### config.mk
export PLATFORM = asap7
export DESIGN_NAME = nes_button_events
export DESIGN_NICKNAME = d
export VERILOG_FILES = /design/src/rtl/nes_button_events_pkg.sv /design/src/rtl/nes_button_events_sync_fifo.sv /design/src/rtl/nes_button_events.sv
export SDC_FILE = /design/constraint.sdc
export NUM_CORES = 1
export LEC_CHECK = 0
export BUFFER_PORTS_ARGS = -buffer_cell BUFx3_ASAP7_75t_R
export CORE_ASPECT_RATIO = 1.75
export CORE_MARGIN = 1.5
export CORE_UTILIZATION = 30
export CORNER = TC
export CTS_BUF_LIST = BUFx8_ASAP7_75t_R
export CTS_CLUSTER_SIZE = 10
export DETAILED_ROUTE_END_ITERATION = 6
export PLACE_DENSITY = 0.52
export SLEW_MARGIN = 20
export SYNTH_ARGS = -nofsm -noshare
export SYNTH_HDL_FRONTEND = slang
export SYNTH_HIERARCHICAL = 1
export SYNTH_MINIMUM_KEEP_SIZE = 0
export SYNTH_SLANG_ARGS = --single-unit
### constraint.sdc
# times in ps, capacitances in fF
create_clock -name clk -period 610 [get_ports clk]
set_clock_uncertainty 10 [all_clocks]
set_input_delay 122 -clock clk [delete_from_list [all_inputs] [get_ports clk]]
set_output_delay 122 -clock clk [all_outputs]
set_load 3 [all_outputs]
### src/rtl/nes_button_events_pkg.sv
// nes_button_events_pkg
//   Shared constants and types for the NES button event block.
//   Button bit map of a controller snapshot (1 = pressed):
//     bit 0 A, 1 B, 2 Select, 3 Start, 4 Up, 5 Down, 6 Left, 7 Right.
//   An event word is {type[1:0], index[2:0]}.
package nes_button_events_pkg;

  localparam int NES_NUM_BTN    = 8;
  // D-pad occupies the upper nibble; only those bits auto-repeat.
  localparam int NES_DPAD_FIRST = 4;
  localparam int NES_NUM_DPAD   = 4;

  typedef logic [1:0] evt_type_t;
  typedef logic [4:0] event_t;

  localparam evt_type_t NES_EVT_NONE    = 2'b00;
  localparam evt_type_t NES_EVT_PRESS   = 2'b01;
  localparam evt_type_t NES_EVT_RELEASE = 2'b10;
  localparam evt_type_t NES_EVT_REPEAT  = 2'b11;

  typedef enum logic {
    ST_IDLE = 1'b0,
    ST_SCAN = 1'b1
  } state_t;

  function automatic event_t make_event(input evt_type_t t, input logic [2:0] idx);
    return {t, idx};
  endfunction

endpackage

### src/rtl/nes_button_events_sync_fifo.sv
// sync_fifo
//   Single-clock first-word-fall-through FIFO. The head entry is always
//   visible on o_data straight from the storage registers.
//   Ports:
//     clk         clock
//     i_rst       synchronous active-high reset (empties, clears storage)
//     i_push      write i_push_data; ignored when full at cycle start
//     i_push_data write data
//     i_pop       drop the head entry; ignored when empty
//     o_data      head entry
//     o_full      DEPTH entries held
//     o_empty     no entries held
module sync_fifo #(
  parameter int unsigned WIDTH = 8,
  parameter int unsigned DEPTH = 8
) (
  input  logic             clk,
  input  logic             i_rst,
  input  logic             i_push,
  input  logic [WIDTH-1:0] i_push_data,
  input  logic             i_pop,
  output logic [WIDTH-1:0] o_data,
  output logic             o_full,
  output logic             o_empty
);

  localparam int AW = $clog2(DEPTH);

  logic [DEPTH-1:0][WIDTH-1:0] mem_q;
  logic [AW-1:0]               wr_ptr_q;
  logic [AW-1:0]               rd_ptr_q;
  logic [AW:0]                 count_q;
  logic                        push_acc;
  logic                        pop_acc;

  assign o_full  = (count_q == (AW+1)'(DEPTH));
  assign o_empty = (count_q == '0);
  assign o_data  = mem_q[rd_ptr_q];

  // Full is judged on start-of-cycle occupancy, so a pop in the same
  // cycle never makes room for a push into a full FIFO.
  assign push_acc = i_push & ~o_full;
  assign pop_acc  = i_pop & ~o_empty;

  always_ff @(posedge clk) begin
    if (i_rst) begin
      mem_q    <= '0;
      wr_ptr_q <= '0;
      rd_ptr_q <= '0;
      count_q  <= '0;
    end else begin
      if (push_acc) begin
        mem_q[wr_ptr_q] <= i_push_data;
        wr_ptr_q        <= wr_ptr_q + 1'b1;
      end
      if (pop_acc) begin
        rd_ptr_q <= rd_ptr_q + 1'b1;
      end
      case ({push_acc, pop_acc})
        2'b10:   count_q <= count_q + 1'b1;
        2'b01:   count_q <= count_q - 1'b1;
        default: count_q <= count_q;
      endcase
    end
  end

endmodule

### src/rtl/nes_button_events.sv
// nes_button_events
//   Turns raw controller snapshots into a buffered stream of PRESS,
//   RELEASE and D-pad auto-REPEAT events on a valid/ready port.
//   Ports:
//     clk            clock
//     i_rst          synchronous active-high reset
//     i_valid        new snapshot strobe
//     i_buttons      snapshot, 1 = pressed
//     o_held         last accepted snapshot
//     o_event_valid  event FIFO head valid
//     o_event_data   head event {type, index}
//     i_event_ready  consumer pops head when valid and ready
//     o_overflow     sticky: event dropped on full FIFO
//     o_sample_drop  sticky: snapshot ignored during a scan
//
//   state | meaning
//   IDLE  | waiting for a snapshot; accepts it and latches pending events
//   SCAN  | walks index 0..7, one per cycle, pushing pending events
module nes_button_events
  import nes_button_events_pkg::*;
#(
  parameter int unsigned REPEAT_DELAY = 30,
  parameter int unsigned REPEAT_RATE  = 6,
  parameter int unsigned FIFO_DEPTH   = 8
) (
  input  logic       clk,
  input  logic       i_rst,
  input  logic       i_valid,
  input  logic [7:0] i_buttons,
  output logic [7:0] o_held,
  output logic       o_event_valid,
  output logic [4:0] o_event_data,
  input  logic       i_event_ready,
  output logic       o_overflow,
  output logic       o_sample_drop
);

  localparam logic [7:0] DELAY8 = 8'(REPEAT_DELAY);
  localparam logic [7:0] RATE8  = 8'(REPEAT_RATE);

  state_t                                 state_q;
  logic [2:0]                             idx_q;
  logic [NES_NUM_BTN-1:0]                 held_q, held_d;
  logic [NES_NUM_BTN-1:0][1:0]            pend_q, pend_d;
  logic [NES_NUM_DPAD-1:0][7:0]           cnt_q, cnt_d;
  logic                                   overflow_q;
  logic                                   sample_drop_q;

  logic [NES_NUM_BTN-1:0] rise, fall, stay;
  logic                   accept;
  logic                   push_valid;
  event_t                 push_data;
  logic                   fifo_full;
  logic                   fifo_empty;

  assign accept = (state_q == ST_IDLE) && i_valid;
  assign rise   = i_buttons & ~held_q;
  assign fall   = ~i_buttons & held_q;
  assign stay   = i_buttons & held_q;

  // Pending types and repeat counters only move when a snapshot is accepted.
  always_comb begin
    held_d = held_q;
    pend_d = pend_q;
    cnt_d  = cnt_q;
    if (accept) begin
      held_d = i_buttons;
      for (int b = 0; b < NES_NUM_BTN; b++) begin
        if (rise[b])      pend_d[b] = NES_EVT_PRESS;
        else if (fall[b]) pend_d[b] = NES_EVT_RELEASE;
        else              pend_d[b] = NES_EVT_NONE;
      end
      for (int d = 0; d < NES_NUM_DPAD; d++) begin
        if (rise[NES_DPAD_FIRST+d]) begin
          cnt_d[d] = DELAY8;
        end else if (fall[NES_DPAD_FIRST+d]) begin
          cnt_d[d] = 8'd0;
        end else if (stay[NES_DPAD_FIRST+d]) begin
          if (cnt_q[d] == 8'd1) begin
            pend_d[NES_DPAD_FIRST+d] = NES_EVT_REPEAT;
            cnt_d[d]                 = RATE8;
          end else if (cnt_q[d] > 8'd1) begin
            cnt_d[d] = cnt_q[d] - 8'd1;
          end
        end
      end
    end
  end

  assign push_valid = (state_q == ST_SCAN) && (pend_q[idx_q] != NES_EVT_NONE);
  assign push_data  = make_event(pend_q[idx_q], idx_q);

  always_ff @(posedge clk) begin
    if (i_rst) begin
      state_q       <= ST_IDLE;
      idx_q         <= 3'd0;
      held_q        <= '0;
      pend_q        <= '0;
      cnt_q         <= '0;
      overflow_q    <= 1'b0;
      sample_drop_q <= 1'b0;
    end else begin
      held_q <= held_d;
      pend_q <= pend_d;
      cnt_q  <= cnt_d;
      if (push_valid && fifo_full) begin
        overflow_q <= 1'b1;
      end
      case (state_q)
        ST_IDLE: begin
          if (i_valid) begin
            state_q <= ST_SCAN;
            idx_q   <= 3'd0;
          end
        end
        ST_SCAN: begin
          if (i_valid) begin
            sample_drop_q <= 1'b1;
          end
          idx_q <= idx_q + 3'd1;
          if (idx_q == 3'd7) begin
            state_q <= ST_IDLE;
          end
        end
        default: state_q <= ST_IDLE;
      endcase
    end
  end

  sync_fifo #(
    .WIDTH(5),
    .DEPTH(FIFO_DEPTH)
  ) u_fifo (
    .clk         (clk),
    .i_rst       (i_rst),
    .i_push      (push_valid),
    .i_push_data (push_data),
    .i_pop       (i_event_ready),
    .o_data      (o_event_data),
    .o_full      (fifo_full),
    .o_empty     (fifo_empty)
  );

  assign o_event_valid = ~fifo_empty;
  assign o_held        = held_q;
  assign o_overflow    = overflow_q;
  assign o_sample_drop = sample_drop_q;

endmodule

; ---- Word level (Yosys, flattened, before mapping)
; Cells that the tools add are included.
[totals]
inputBits = 12
output_inout_bits = 16
regBits = 112
wordCells = 149
[classes]
n_reduce_logical = 20
magnitude_cmp = 8
muxes = 65
n_bitwise = 10
n_addsub = 9
n_eq_ne = 9
[op_table]
columns = operator, count
row1 = 8-bit 2-to-1 mux, 20
row2 = 2-bit 2-to-1 mux, 33
row3 = 40-bit bitwise mux, 1
row4 = 8-bit by 1-bit == test with 1-bit output (second input constant), 4
row5 = 8-bit by 1-bit > comparator with 1-bit output (second input constant), 4
row6 = 8-bit by 1-bit subtractor with 8-bit output (second input constant), 4
row7 = 8-bit bitwise AND, 3
row8 = 8-bit NOT, 2
row9 = 4-bit nonzero test, 4
row10 = 5-bit binary-select mux with 3-bit select, 1
row11 = 5-bit demux with 3-bit select, 1
row12 = 3-bit by 4-bit < comparator with 1-bit output (second input constant), 3
row13 = 3-bit AND reduction, 4
row14 = 3-bit nonzero test, 4
row15 = 5-bit 2-to-1 mux, 2
row16 = 3-bit by 1-bit adder with 3-bit output (second input constant), 3
row17 = 4-bit case mux with 2 select lines, 1
row18 = 2-bit binary-select mux with 3-bit select, 1
row19 = 3-bit case mux with 2 select lines, 1
row20 = 4-bit by 1-bit adder with 4-bit output (second input constant), 1
row21 = 4-bit == test (second input constant), 1
row22 = 1-bit logical AND, 4
row23 = 4-bit logical NOT, 1
row24 = 2-bit nonzero test, 2
row25 = other kinds (12), 16

; ---- Logic depth before layout (Yosys ltp)
; Gate-level depths: netlist (run 1).
[logic_depth]
depth_word = 8
ltp_mapped = 16
depth_no_buf = 14

; ---- Hierarchy
; Netlist (run 1), hierarchy kept.
[modules_own_cells]
columns = mod, seq_area_each_um2, area_per_inst_um2, cells_per_inst, instances
row1 = nes_button_events, 18.079, 52.211, 432, 1
row2 = sync_fifo, 14.580, 40.110, 317, 1

; ---- Worst setup path after synthesis (run 1)
; Ideal clock, no wire load.
[synth_timing]
kind = register -> register
start = register idx_q[0]
end = register u_fifo.count_q[2]
path_buffers = 2
setup_slack_ps = 139.9
stages_incl_launch_ff = 17
synth_period_minus_slack_ps = 470.1
required_time_ps = 580.6
arrival_time_ps = 440.7
setup_ps = 19.4
cell_sequence = DFFHQNx1 > BUFx2 > BUFx2 > NAND2x1 > OA21x2 > AO21x1 > OA21x2 > NOR2x1 > NOR2x1 > INVx1 > AO21x2 > OA211x2 > FAx1 > INVx1 > OA211x2 > AOI221x1 > AO21x1
[synth_between]
elab_chain_cells = 7
word_cells_on_any_way = 9
cone_classes = eq/ne (2) / mux (3) / bitwise (1) / reduce/logical (3)
[synth_lines]
columns = item, line_no
row1 = "start, declared", nes_button_events.sv:42  ; logic [2:0] idx_q;
row2 = "start signal, assigned", nes_button_events.sv:120  ; idx_q <= idx_q + 3'd1;
row3 = 2-bit binary-select mux with 3-bit select *, --
row4 = 2-bit 2-to-1 mux *, --
row5 = named net push_data[3], nes_button_events.sv:52  ; event_t push_data;
row6 = 2-bit nonzero test *, nes_button_events.sv:90  ; assign push_valid = (state_q == ST_SCAN) && (pend_q[idx_q] != NES_EVT_NONE);
row7 = 1-bit logical AND *, nes_button_events.sv:90
row8 = named net push_valid, nes_button_events.sv:51  ; logic push_valid;
row9 = 1-bit bitwise AND *, nes_button_events_sync_fifo.sv:42  ; assign push_acc = i_push & ~o_full;
row10 = 2-bit by 1-bit == test with 1-bit output or 2-bit == test (tied branches), nes_button_events_sync_fifo.sv:59  ; case ({push_acc, pop_acc})
row11 = 4-bit case mux with 2 select lines or 2-bit nonzero test (tied branches), --
row12 = "end signal, assigned", nes_button_events_sync_fifo.sv:60  ; 2'b10: count_q <= count_q + 1'b1;
row13 = "end signal, assigned", nes_button_events_sync_fifo.sv:61  ; 2'b01: count_q <= count_q - 1'b1;
row14 = "end signal, assigned", nes_button_events_sync_fifo.sv:62  ; default: count_q <= count_q;
row15 = "end, declared", nes_button_events_sync_fifo.sv:32  ; logic [AW:0] count_q;
; The timed path passes the listed nets; every way through them passes the cells marked *. The select of a mux whose other input is x is not followed.
; A chain may end at the register's enable or synchronous reset.

; ---- Worst setup path after layout (run 1)
; Ends and elaborated chain as after synthesis.

==> results.md, run 1 <==
* Fin crit share at 0.850
* Crit path DAT at 563 ps
* Number of inserted diodes at 0
* Clk sink count at 112
* GRT Overall Usage at 0.0548
* Via density at 6.75
* Total wire length at 1890 µm
* Slowest CP cell: OA211x2
* Setup slack, reg-to-reg at 91 ps
* Final Hold Fails at 0
* Placed instance area at 96.3 µm²
* Die W at 16.3 µm
* Grt ovf at 0
* # rows at 85
* Setup violations, final at 0
* Max Cap Viol at 0
* Wire per inst at 2.05 µm
* WP data required at 654 ps
* Max clock buf depth at 2
* Fin crit period at 519 ps
* Io pins at 28
* Synth cell types at 43
* Setup Buffers After CTS at 0
* Relative slew slack at 0.388
* Worst Hold Endpoint: cnt_q[15]$_SDFFE_PP0P_
* R2r endpoint: u_fifo/count_q[2]$_SDFFE_PP0P_
* Synth Register Bits at 112
* IO Port Bufs at 27
* Most common cell after layout, fill and taps aside: DFFHQNx1
* HP Class: reg -> reg
* Leak at 88.3 nW
* Die area at 426 µm²
* Syn avg cell area at 0.123 µm²
* Synth Warn # at 33
* Hold_ws at 42.6 ps
* Vias at 6229
* Peak supply drop at 0.00198 V
* Vias in the first global route at 5898
* Yosys top cell area share at 0.354
* Unrepaired setup endpoints after global routing: false
* Syn nets at 762
* Layout cell share with drive strength beyond 1 at 0.331
* Reg2Reg Launch Point: idx_q[0]$_SDFFE_PP0P_
* Min-Delay Startpoint: cnt_q[15]$_SDFFE_PP0P_
* DRT Pass-1 Iters at 4
* Highest-count cells in the layout ignoring fill and taps: DFFHQNx1, INVx1, OA211x2, AO21x1, NAND2x1
* CP most frequent cell: OA211x2
* Outcome: finished clean
* Die Ht at 26.2 µm
* Cell taking the most area after synthesis: DFFHQNx1
* Post-CTS resize count at 0
* Critical Path Fanout Max at 14
* R2R cell count at 14
* Hold path depth at 1
* Total negative slack at 0 ps
* Largest net degree at the start of global routing at 41
* CTS tree: done
* Slew Viols, Final at 0
* Fin nets at 761
* Global-route wire length before repair at 3000 µm
* Layout area overhead at 6.93%
* Post-route cell area at 98.7 µm²
* Hold_buf cts at 0
* Critical path class: reg -> reg
* Syn Inst Count at 749
* Startpoint types: flip-flop
* Starting Density at 0.304
* Residual DRC at 0
* CTS clk-pin slew, worst paths at 20 ps
* Total CTS buffers at 9
* Fmax achieved at 1930 MHz
* Slew @ Worst Pin at 196 ps
* Core box area at 304 µm²
* Synthesized area at 92.3 µm²
* Root Driver: BUFx8
* CP endpoint kind: flip-flop
* Power Density at 5720 nW/µm²
* 1st-iter DRT viols at 133
* Predominant post-synthesis flop cell: DFFHQNx1
* Sequential element share of the synthesized area at 0.354
* Gp weighted congestion at 0.514
* Total power at 564 µW
* Ordered cell list for the critical path: BUFx3 > INVx1 > OA211x2 > AO21x1 > OA21x2 > NOR2x1 > NOR2x1 > INVx1 > AO21x2 > OA211x2 > FAx1 > OA211x2 > AO22x1 > AO21x1
* Async SR Flop Fraction at 0
* Synth top area cells: DFFHQNx1, OA211x2, AO21x1, NAND2x1, OA21x2
* HPWL after detailed placement at 1370 µm
* Total number of H-tree levels at 3
* Final ANT Viol Nets at 0
* Clock Latency Late Sink at 60 ps
* CP peak stage delay at 55 ps
-- area by class of cell --
cell class                 instances  area [µm²]
tap                              170        4.96
fill                            1475         205
timing repair buffer              36        3.27
multi-input combinational        486        51.1
clock buffer                      10        1.75
sequential                       112        32.7
clock inverter                     6       0.423
inverter                         103        4.52
-- metrics by stage --
step | setup slack, ps | cells | utilization
floorplan | 140 | 749 | -
CTS | 92.1 | 921 | 0.324
detailed placement | 90.9 | 905 | 0.317
global placement | 96.0 | 905 | 0.317
global route | 71.3 | 923 | 0.325
finish | 91.2 | 923 | 0.325
-- cell families (layout without fill, tap and decap cells) --
family / count (synthesis) / in the layout / synth area share
AO/OA/AOI/OAI: 240 / 240 / 0.296
AND/OR/NAND/NOR: 234 / 234 / 0.237
buffers and inverters: 151 / 155 / 0.0922
flip-flops: 112 / 112 / 0.354
XOR/XNOR: 11 / 11 / 0.0191
adder cells (fa/ha/maj): 1 / 1 / 0.00221
-- metal layers --
metal  share of wire  vias up  GRT usage  wire length [µm]
M1                 -     2611          -                 -
M2              0.38     3421      0.108               716
M3              0.56      177      0.126              1050
M4             0.043       20     0.0125                81
M5             0.021        0     0.0151                39
M6                 0        0          0                 0
M7                 0        -          0                 0
-- cells in the mapped netlist, types with 2 or more instances --
library cell and n:
XNOR2x2 10, AOI211x1 14, AO21x1 61, BUFx2 40, AO211x2 3, AND4x2 6, INVx1 102, BUFx3 3
OA21x2 45, AO32x1 5, NOR2x1 32, NAND2x2 2, OR2x2 15, AOI221x1 3, OAI22x1 3, BUFx6f 3
AO221x1 2, DFFHQNx1 112, OR3x1 25, AO22x1 2, OA211x2 83, NAND3x1 2, AOI22x1 2, OA22x2 3
OR4x1 9, AND3x1 31, AND4x1 19, AND5x1 3, NAND2x1 60, OAI21x1 8, AOI21x1 4, OR5x1 2
AND2x2 25
-- report_power, final --
group          internal [mW]  leakage [nW]  switching [mW]  total, mW
logic                 0.0848          60.7          0.0896      0.175
clock network         0.0595          2.82          0.0750      0.135
registers              0.236          24.8          0.0189      0.255
-- critical path, delay by kind of cell (launching register included) --
kind                       cells  cell delay (ps)
and+or+nand+nor                2               52
buffers and inverters          3              110
DFF                            1               51
adders and majority gates      1               21
AOI/OAI and AO/OA              8              269
-- registers in the layout (all words and copies together), names as in the netlist --
name / count
o_overflow: 1
state_q: 1
o_held: 8
u_fifo/mem_q: 40
pend_q: 16
u_fifo/wr_ptr_q: 3
o_sample_drop: 1
cnt_q: 32
idx_q: 3
u_fifo/rd_ptr_q: 3
u_fifo/count_q: 4
-- how the worst max path moves through the flow --
| stage | start | to | depth (start not counted) |
|---|---|---|---|
| floorplan | idx_q[0]$_SDFFE_PP0P_ | u_fifo/count_q[2]$_SDFFE_PP0P_ | 16 |
| global placement | idx_q[0]$_SDFFE_PP0P_ | u_fifo/count_q[2]$_SDFFE_PP0P_ | 15 |
| detailed placement | idx_q[0]$_SDFFE_PP0P_ | u_fifo/count_q[2]$_SDFFE_PP0P_ | 15 |
| CTS | idx_q[0]$_SDFFE_PP0P_ | u_fifo/count_q[2]$_SDFFE_PP0P_ | 14 |
| global route | idx_q[0]$_SDFFE_PP0P_ | u_fifo/count_q[2]$_SDFFE_PP0P_ | 14 |
| finish | idx_q[0]$_SDFFE_PP0P_ | u_fifo/count_q[2]$_SDFFE_PP0P_ | 14 |
Power figures use the tool's default switching activity.
==> run 2: changes to the inputs <==
Settings changed: ABC_AREA set to 1, SETUP_SLACK_MARGIN set to 40.0.
==> run 2 against run 1 <==
Worst hold slack worse by 0.056 ps. Synthesized cell count is 4.1% higher. Setup slack better by 21 ps. Clock power is essentially flat. Final cell count rose by 4.6%. Flip-flop and latch count is the same. Die area is 2.0% higher. Sequential share of layout area is 0.94 points lower. Fmax increased by 4.2%. Critical path type is now reg -> out. Critical endpoint is now o_event_data[1]. Largest cell class unchanged.
==> results.md, run 2 <==
* Outcome: finished clean
* Final ANT Viol Nets at 0
* Wire per inst at 2.02 µm
* Total wire length at 1950 µm
* Die W at 16.4 µm
* Sequential element share of the synthesized area at 0.346
* IO Port Bufs at 27
* HP Class: reg -> reg
* CTS tree: done
* Largest net degree at the start of global routing at 49
* Number of inserted diodes at 0
* # rows at 86
* Slew Viols, Final at 0
* Largest Register: u_fifo/mem_q
* Total CTS buffers at 9
* Max clock buf depth at 2
* DRT Pass-1 Iters at 2
* FILL cells at 1523
* Layout cell share with drive strength beyond 1 at 0.190
* Most common cell after layout, fill and taps aside: DFFHQNx1
* Psw at 222 µW
* Cell taking the most area after synthesis: DFFHQNx1
* Grt ovf at 0
* Async SR Flop Fraction at 0
* Core box area at 311 µm²
* Synth Warn # at 33
* Syn Inst Count at 780
* Leak at 85.0 nW
* Multi-input gate area at 54.3 µm²
* Dpl ws at 124 ps
* Most common library cells after synthesis: DFFHQNx1, INVx1, AO21x1
* Total power at 601 µW
* CP peak stage delay at 111 ps
* Relative slew slack at 0.356
* Power Density at 5920 nW/µm²
* Syn avg cell area at 0.121 µm²
* Predominant post-synthesis flop cell: DFFHQNx1
* Starting Density at 0.304
* Total negative slack at 0 ps
* HPWL after detailed placement at 1420 µm
* Sequential Power Share at 0.434
* Fin crit share at 0.817
* Final Hold Fails at 0
* Fin nets at 801
* Ordered cell list for the critical path: NOR2x1 > AO22x1 > OR3x1 > AND2x2 > BUFx3
* Complex-gate fraction of the synthesized area at 0.299
* Comb pwr share at 0.339
* Setup Buffers After CTS at 0
* Placed instance area at 99.3 µm²
* WP data required at 478 ps
* Global-route wire length before repair at 3090 µm
* Switch share at 0.369
* CP endpoint kind: output pin
* Internal at 380 µW
* Residual DRC at 0
* Clk pwr share at 0.227
* Via density at 6.54
* Post-synthesis xor/xnor area fraction at 0.0170
* Root Driver: BUFx8
* Synth cell types at 40
* Highest-count cells in the layout ignoring fill and taps: DFFHQNx1, INVx1, AO21x1, NOR2x1, AOI21x1
* GRT Overall Usage at 0.0561
* Synthesized area at 94.4 µm²
* Fin crit period at 498 ps
* Layout area overhead at 7.58%
* Post-CTS resize count at 0
* Max Cap Viol at 0
* Setup violations, final at 0
* Critical path class: reg -> out
* Post-synthesis simple-gate area fraction at 0.257
* Startpoint types: flip-flop
* Biggest registers after layout: u_fifo/mem_q: 40 flops, cnt_q: 32 flops, pend_q: 16 flops
* Peak supply drop at 0.00148 V
* Post-synthesis adder-cell area fraction at 0.00216
* Hold_buf cts at 0
* Most frequent cell after synthesis: DFFHQNx1
* Fmax achieved at 2010 MHz
* 1st-iter DRT viols at 105
* Io pins at 28
* Vias at 6312
* Post-route cell area at 102 µm²
* Crit path DAT at 366 ps
* Largest register FFs at 40
* Slew @ Worst Pin at 206 ps
* Syn nets at 793
* Register cell area after layout at 32.7 µm²
* Unrepaired setup endpoints after global routing: false
* Synth top area cells: DFFHQNx1, AOI21x1, AO21x1, NOR2x1, OAI21x1
* Yosys top cell area share at 0.346
* Largest family of logic cells by synthesized area: compound AO/OA/AOI/OAI gates
* Vias in the first global route at 6054
* Clk sink count at 112
* Total number of H-tree levels at 3
* CTS clk-pin slew, worst paths at 20 ps
* Gp weighted congestion at 0.525
* Clock Latency Late Sink at 59 ps
* Synth Register Bits at 112
* Critical Path Fanout Max at 16
* Final worst slack at 112 ps
* Die area at 434 µm²
* Slowest CP cell: DFFHQNx1
* Die Ht at 26.5 µm
-- run 2: cell count changes in the layout (fill, tap and decap cells not counted), moves of 12 or more --
cell	delta
NOR2x1	+49
OA211x2	-81
OAI21x1	+27
OR3x1	+19
AND4x1	-16
NAND2x1	-19
OA21x2	-12
AO21x1	+26
AOI21x1	+74
-- run 2: metal layers --
| metal | wire length [µm] | global-route usage | share of wire |
|---|---|---|---|
| M2 | 714 | 0.108 | 0.37 |
| M3 | 1100 | 0.128 | 0.56 |
| M4 | 81 | 0.0126 | 0.042 |
| M5 | 52 | 0.0196 | 0.027 |
| M6 | 0 | 0 | 0 |
| M7 | 0 | 0 | 0 |
-- run 2: path summary, 6_finish.rpt --
kind | startpoint | to | slack, ps | cells after the start
min reg2reg | pend_q[14]$_SDFFE_PP0P_ | pend_q[14]$_SDFFE_PP0P_ | 43 | 1
max reg2reg | idx_q[0]$_SDFFE_PP0P_ | u_fifo/count_q[2]$_SDFFE_PP0P_ | 124 | 15
max | u_fifo/rd_ptr_q[0]$_SDFFE_PP0P_ | o_event_data[1] | 112 | 5
min | pend_q[14]$_SDFFE_PP0P_ | pend_q[14]$_SDFFE_PP0P_ | 43 | 1
-- run 2: power groups by stage --
stage               registers, mW  clock network, mW  logic, mW
finish                      0.261              0.137      0.204
global route                0.262              0.146      0.216
CTS                         0.261              0.140      0.207
detailed placement          0.270                  0      0.207
global placement            0.270                  0      0.207
floorplan                   0.262                  0      0.182
-- run 2: layout make-up --
type | count | area share
multi-input cells | 535 | 0.535
flip-flops and latches | 112 | 0.321
well taps | 172 | 0.0494
inverters | 101 | 0.0465
repair buffers | 29 | 0.0250
clock buffers | 9 | 0.0155
clock inverters | 7 | 0.00761
-- run 2: cell families (layout without fill, tap and decap cells) --
| kind of cell | count (synthesis) | count (layout) |
|---|---|---|
| and+or+nand+nor | 263 | 263 |
| AOI/OAI and AO/OA | 261 | 261 |
| buffers and inverters | 133 | 146 |
| DFF | 112 | 112 |
| xor gates and xnor gates | 10 | 10 |
| adders and majority gates | 1 | 1 |
-- run 2: per-stage QoR --
| stage | hold slack, ps | util | std cells |
|---|---|---|---|
| finish | 42.6 | 0.327 | 965 |
| global route | 44.3 | 0.327 | 965 |
| detailed placement | 42.9 | 0.319 | 949 |
| global placement | 43.0 | 0.319 | 949 |
| floorplan | 41.0 | - | 780 |
| CTS | 42.9 | 0.327 | 965 |
-- run 2: worst max-delay path: cells and delay by family, from the launching register on --
kind            cells  cell delay [ps]
simple gates        3              131
flops               1              111
compound gates      1               42
buf+inv             1               20
==> run 3: changes to the inputs <==
Settings changed: ABC_AREA 1 to 0.
Clock period 610 ps to 465 ps, I/O delays scaled along.
==> run 3 against run 2 <==
Register-to-register slack lost 75 ps. Setup slack lost 63 ps. Highest routed layer unchanged. Cell area shrank 1.5%. Power grew 23%.
==> results.md, run 3 (synthesized netlist as in run 1, its figures left out) <==
* 1st-iter DRT viols at 159
* Fin crit period at 416 ps
* Critical Path Fanout Max at 8
* Grt ovf at 0
* # rows at 85
* Startpoint types: flip-flop
* Biggest registers after layout: u_fifo/mem_q: 40 flops, cnt_q: 32 flops, pend_q: 16 flops
* Hold_buf cts at 0
* Utilization after layout at 0.330
* Outcome: finished clean
* WP data required at 509 ps
* Core box area at 304 µm²
* M3 wire length at 1120 µm
* Final ANT Viol Nets at 0
* Number of inserted diodes at 0
* Total CTS buffers at 9
* Critical path class: reg -> reg
* Layout area overhead at 8.40%
* Fin nets at 775
* CTS tree: done
* Largest net degree at the start of global routing at 38
* Placed instance area at 97.1 µm²
* Fmax achieved at 2400 MHz
* Layout cell share with drive strength beyond 1 at 0.346
* Fin crit share at 0.895
* Slew @ Worst Pin at 160 ps
* Max Cap Viol at 0
* HPWL after detailed placement at 1420 µm
* Vias at 6346
* Vias in the first global route at 6015
* HP Class: reg -> reg
* DRT Pass-1 Iters at 3
* GRT Overall Usage at 0.0563
* Largest register FFs at 40
* Global-route wire length before repair at 3070 µm
* Slowest CP cell: DFFHQNx1
* Highest-count cells in the layout ignoring fill and taps: DFFHQNx1, INVx1, OA211x2, AO21x1, NAND2x1
* Post-route cell area at 100 µm²
* Detail Route M4 WL at 75 µm
* Most common cell after layout, fill and taps aside: DFFHQNx1
* Final Hold Fails at 0
* Relative slew slack at 0.500
* Peak supply drop at 0.00215 V
* IO Port Bufs at 27
* CP most frequent cell: OA211x2
* Clock Latency Late Sink at 58 ps
* Clk sink count at 112
* Crit path DAT at 460 ps
* Via density at 6.78
* Die W at 16.3 µm
* Wire per inst at 2.07 µm
* Root Driver: BUFx8
* Die area at 426 µm²
* CTS clk-pin slew, worst paths at 19 ps
* M2 wire length at 692 µm
* Ordered cell list for the critical path: BUFx6f > NAND2x1 > OA211x2 > OR3x1 > OA21x2 > NOR2x2 > NOR2x2 > INVx3 > AO21x2 > OA211x2 > FAx1 > INVx1 > OA211x2 > AO22x1 > AO21x1
* Slew Viols, Final at 0
* Largest Register: u_fifo/mem_q
* Total wire length at 1930 µm
* Total negative slack at 0 ps
* Residual DRC at 0
* Starting Density at 0.304
* Setup violations, final at 0
* CP peak stage delay at 67 ps
* Leak at 91.3 nW
* Max clock buf depth at 2
* CP endpoint kind: flip-flop
* FILL cells at 1554
* Gp weighted congestion at 0.526
* Total number of H-tree levels at 3
* Power Density at 7410 nW/µm²
* Io pins at 28
* Die Ht at 26.2 µm
* Unrepaired setup endpoints after global routing: true
==> run 3: changes by cell type in the layout (fill, tap and decap cells not counted), moves of 12 or more <==
cell     change
NAND2x1     +19
OA211x2     +81
OAI21x1     -27
OA21x2      +12
BUFx3       +18
NOR2x1      -51
AOI21x1     -74
AO21x1      -26
AND4x1      +16
OR3x1       -19
==> run 3: routing by layer <==
metal | share of wire | vias to the layer above | global-route usage
M3 | 0.58 | 148 | 0.134
M2 | 0.36 | 3538 | 0.104
M7 | 0 | - | 0
M5 | 0.021 | 0 | 0.0169
M6 | 0 | 0 | 0
M1 | - | 2638 | -
M4 | 0.039 | 22 | 0.0133
==> run 3: worst paths after layout <==
check / startpoint / to / slack (ps) / cells past startpoint
worst max-delay path: idx_q[1]$_SDFFE_PP0P_ / u_fifo/count_q[2]$_SDFFE_PP0P_ / 49 / 15
worst min-delay path: cnt_q[15]$_SDFFE_PP0P_ / cnt_q[15]$_SDFFE_PP0P_ / 45 / 1
worst max register to register: idx_q[1]$_SDFFE_PP0P_ / u_fifo/count_q[2]$_SDFFE_PP0P_ / 49 / 15
worst min register to register: cnt_q[15]$_SDFFE_PP0P_ / cnt_q[15]$_SDFFE_PP0P_ / 45 / 1
==> run 3: cell type report <==
type / instances / area [µm²] / area share
Clock buffer: 10 / 1.75 / 0.0175
Multi-Input combinational cell: 486 / 51.3 / 0.512
Timing Repair Buffer: 50 / 4.55 / 0.0455
Inverter: 103 / 4.58 / 0.0457
Tap cell: 170 / 4.96 / 0.0495
Clock inverter: 5 / 0.321 / 0.00321
Sequential cell: 112 / 32.7 / 0.326
==> run 3: what timing repair did <==
| item | CTS | global route |
|---|---|---|
| setup buffers | 6 | 3 |
| endpoints found under the setup margin | 2 | 11 |
| resized for setup | 2 | 0 |
| pin swaps | 1 | 2 |
==> run 3: worst max-delay path, delay by kind of cell (launching register included) <==
| kind | cells | cell delay (ps) |
|---|---|---|
| compound gates | 7 | 203 |
| flops | 1 | 67 |
| simple gates | 4 | 55 |
| buf+inv | 3 | 50 |
| fa+ha+maj | 1 | 26 |
==> run 3: stage by stage <==
step / hold slack, ps / setup WS, ps / std cells / power (mW)
3_3_place_gp: 44.6 / 14.3 / 912 / 0.579
6_report: 44.9 / 48.7 / 936 / 0.741
4_1_cts: 44.8 / 44.9 / 933 / 0.749
5_1_grt: 47.8 / 37.1 / 936 / 0.769
2_1_floorplan: 40.5 / 25.0 / 749 / 0.546
3_5_place_dp: 43.5 / 10.5 / 912 / 0.579
==> run 3: power by group <==
group	internal, mW	total, mW	switching (mW)
combinational	0.114	0.231	0.117
sequential	0.310	0.338	0.0274
clock	0.0770	0.173	0.0956
total	0.501	0.741	0.240
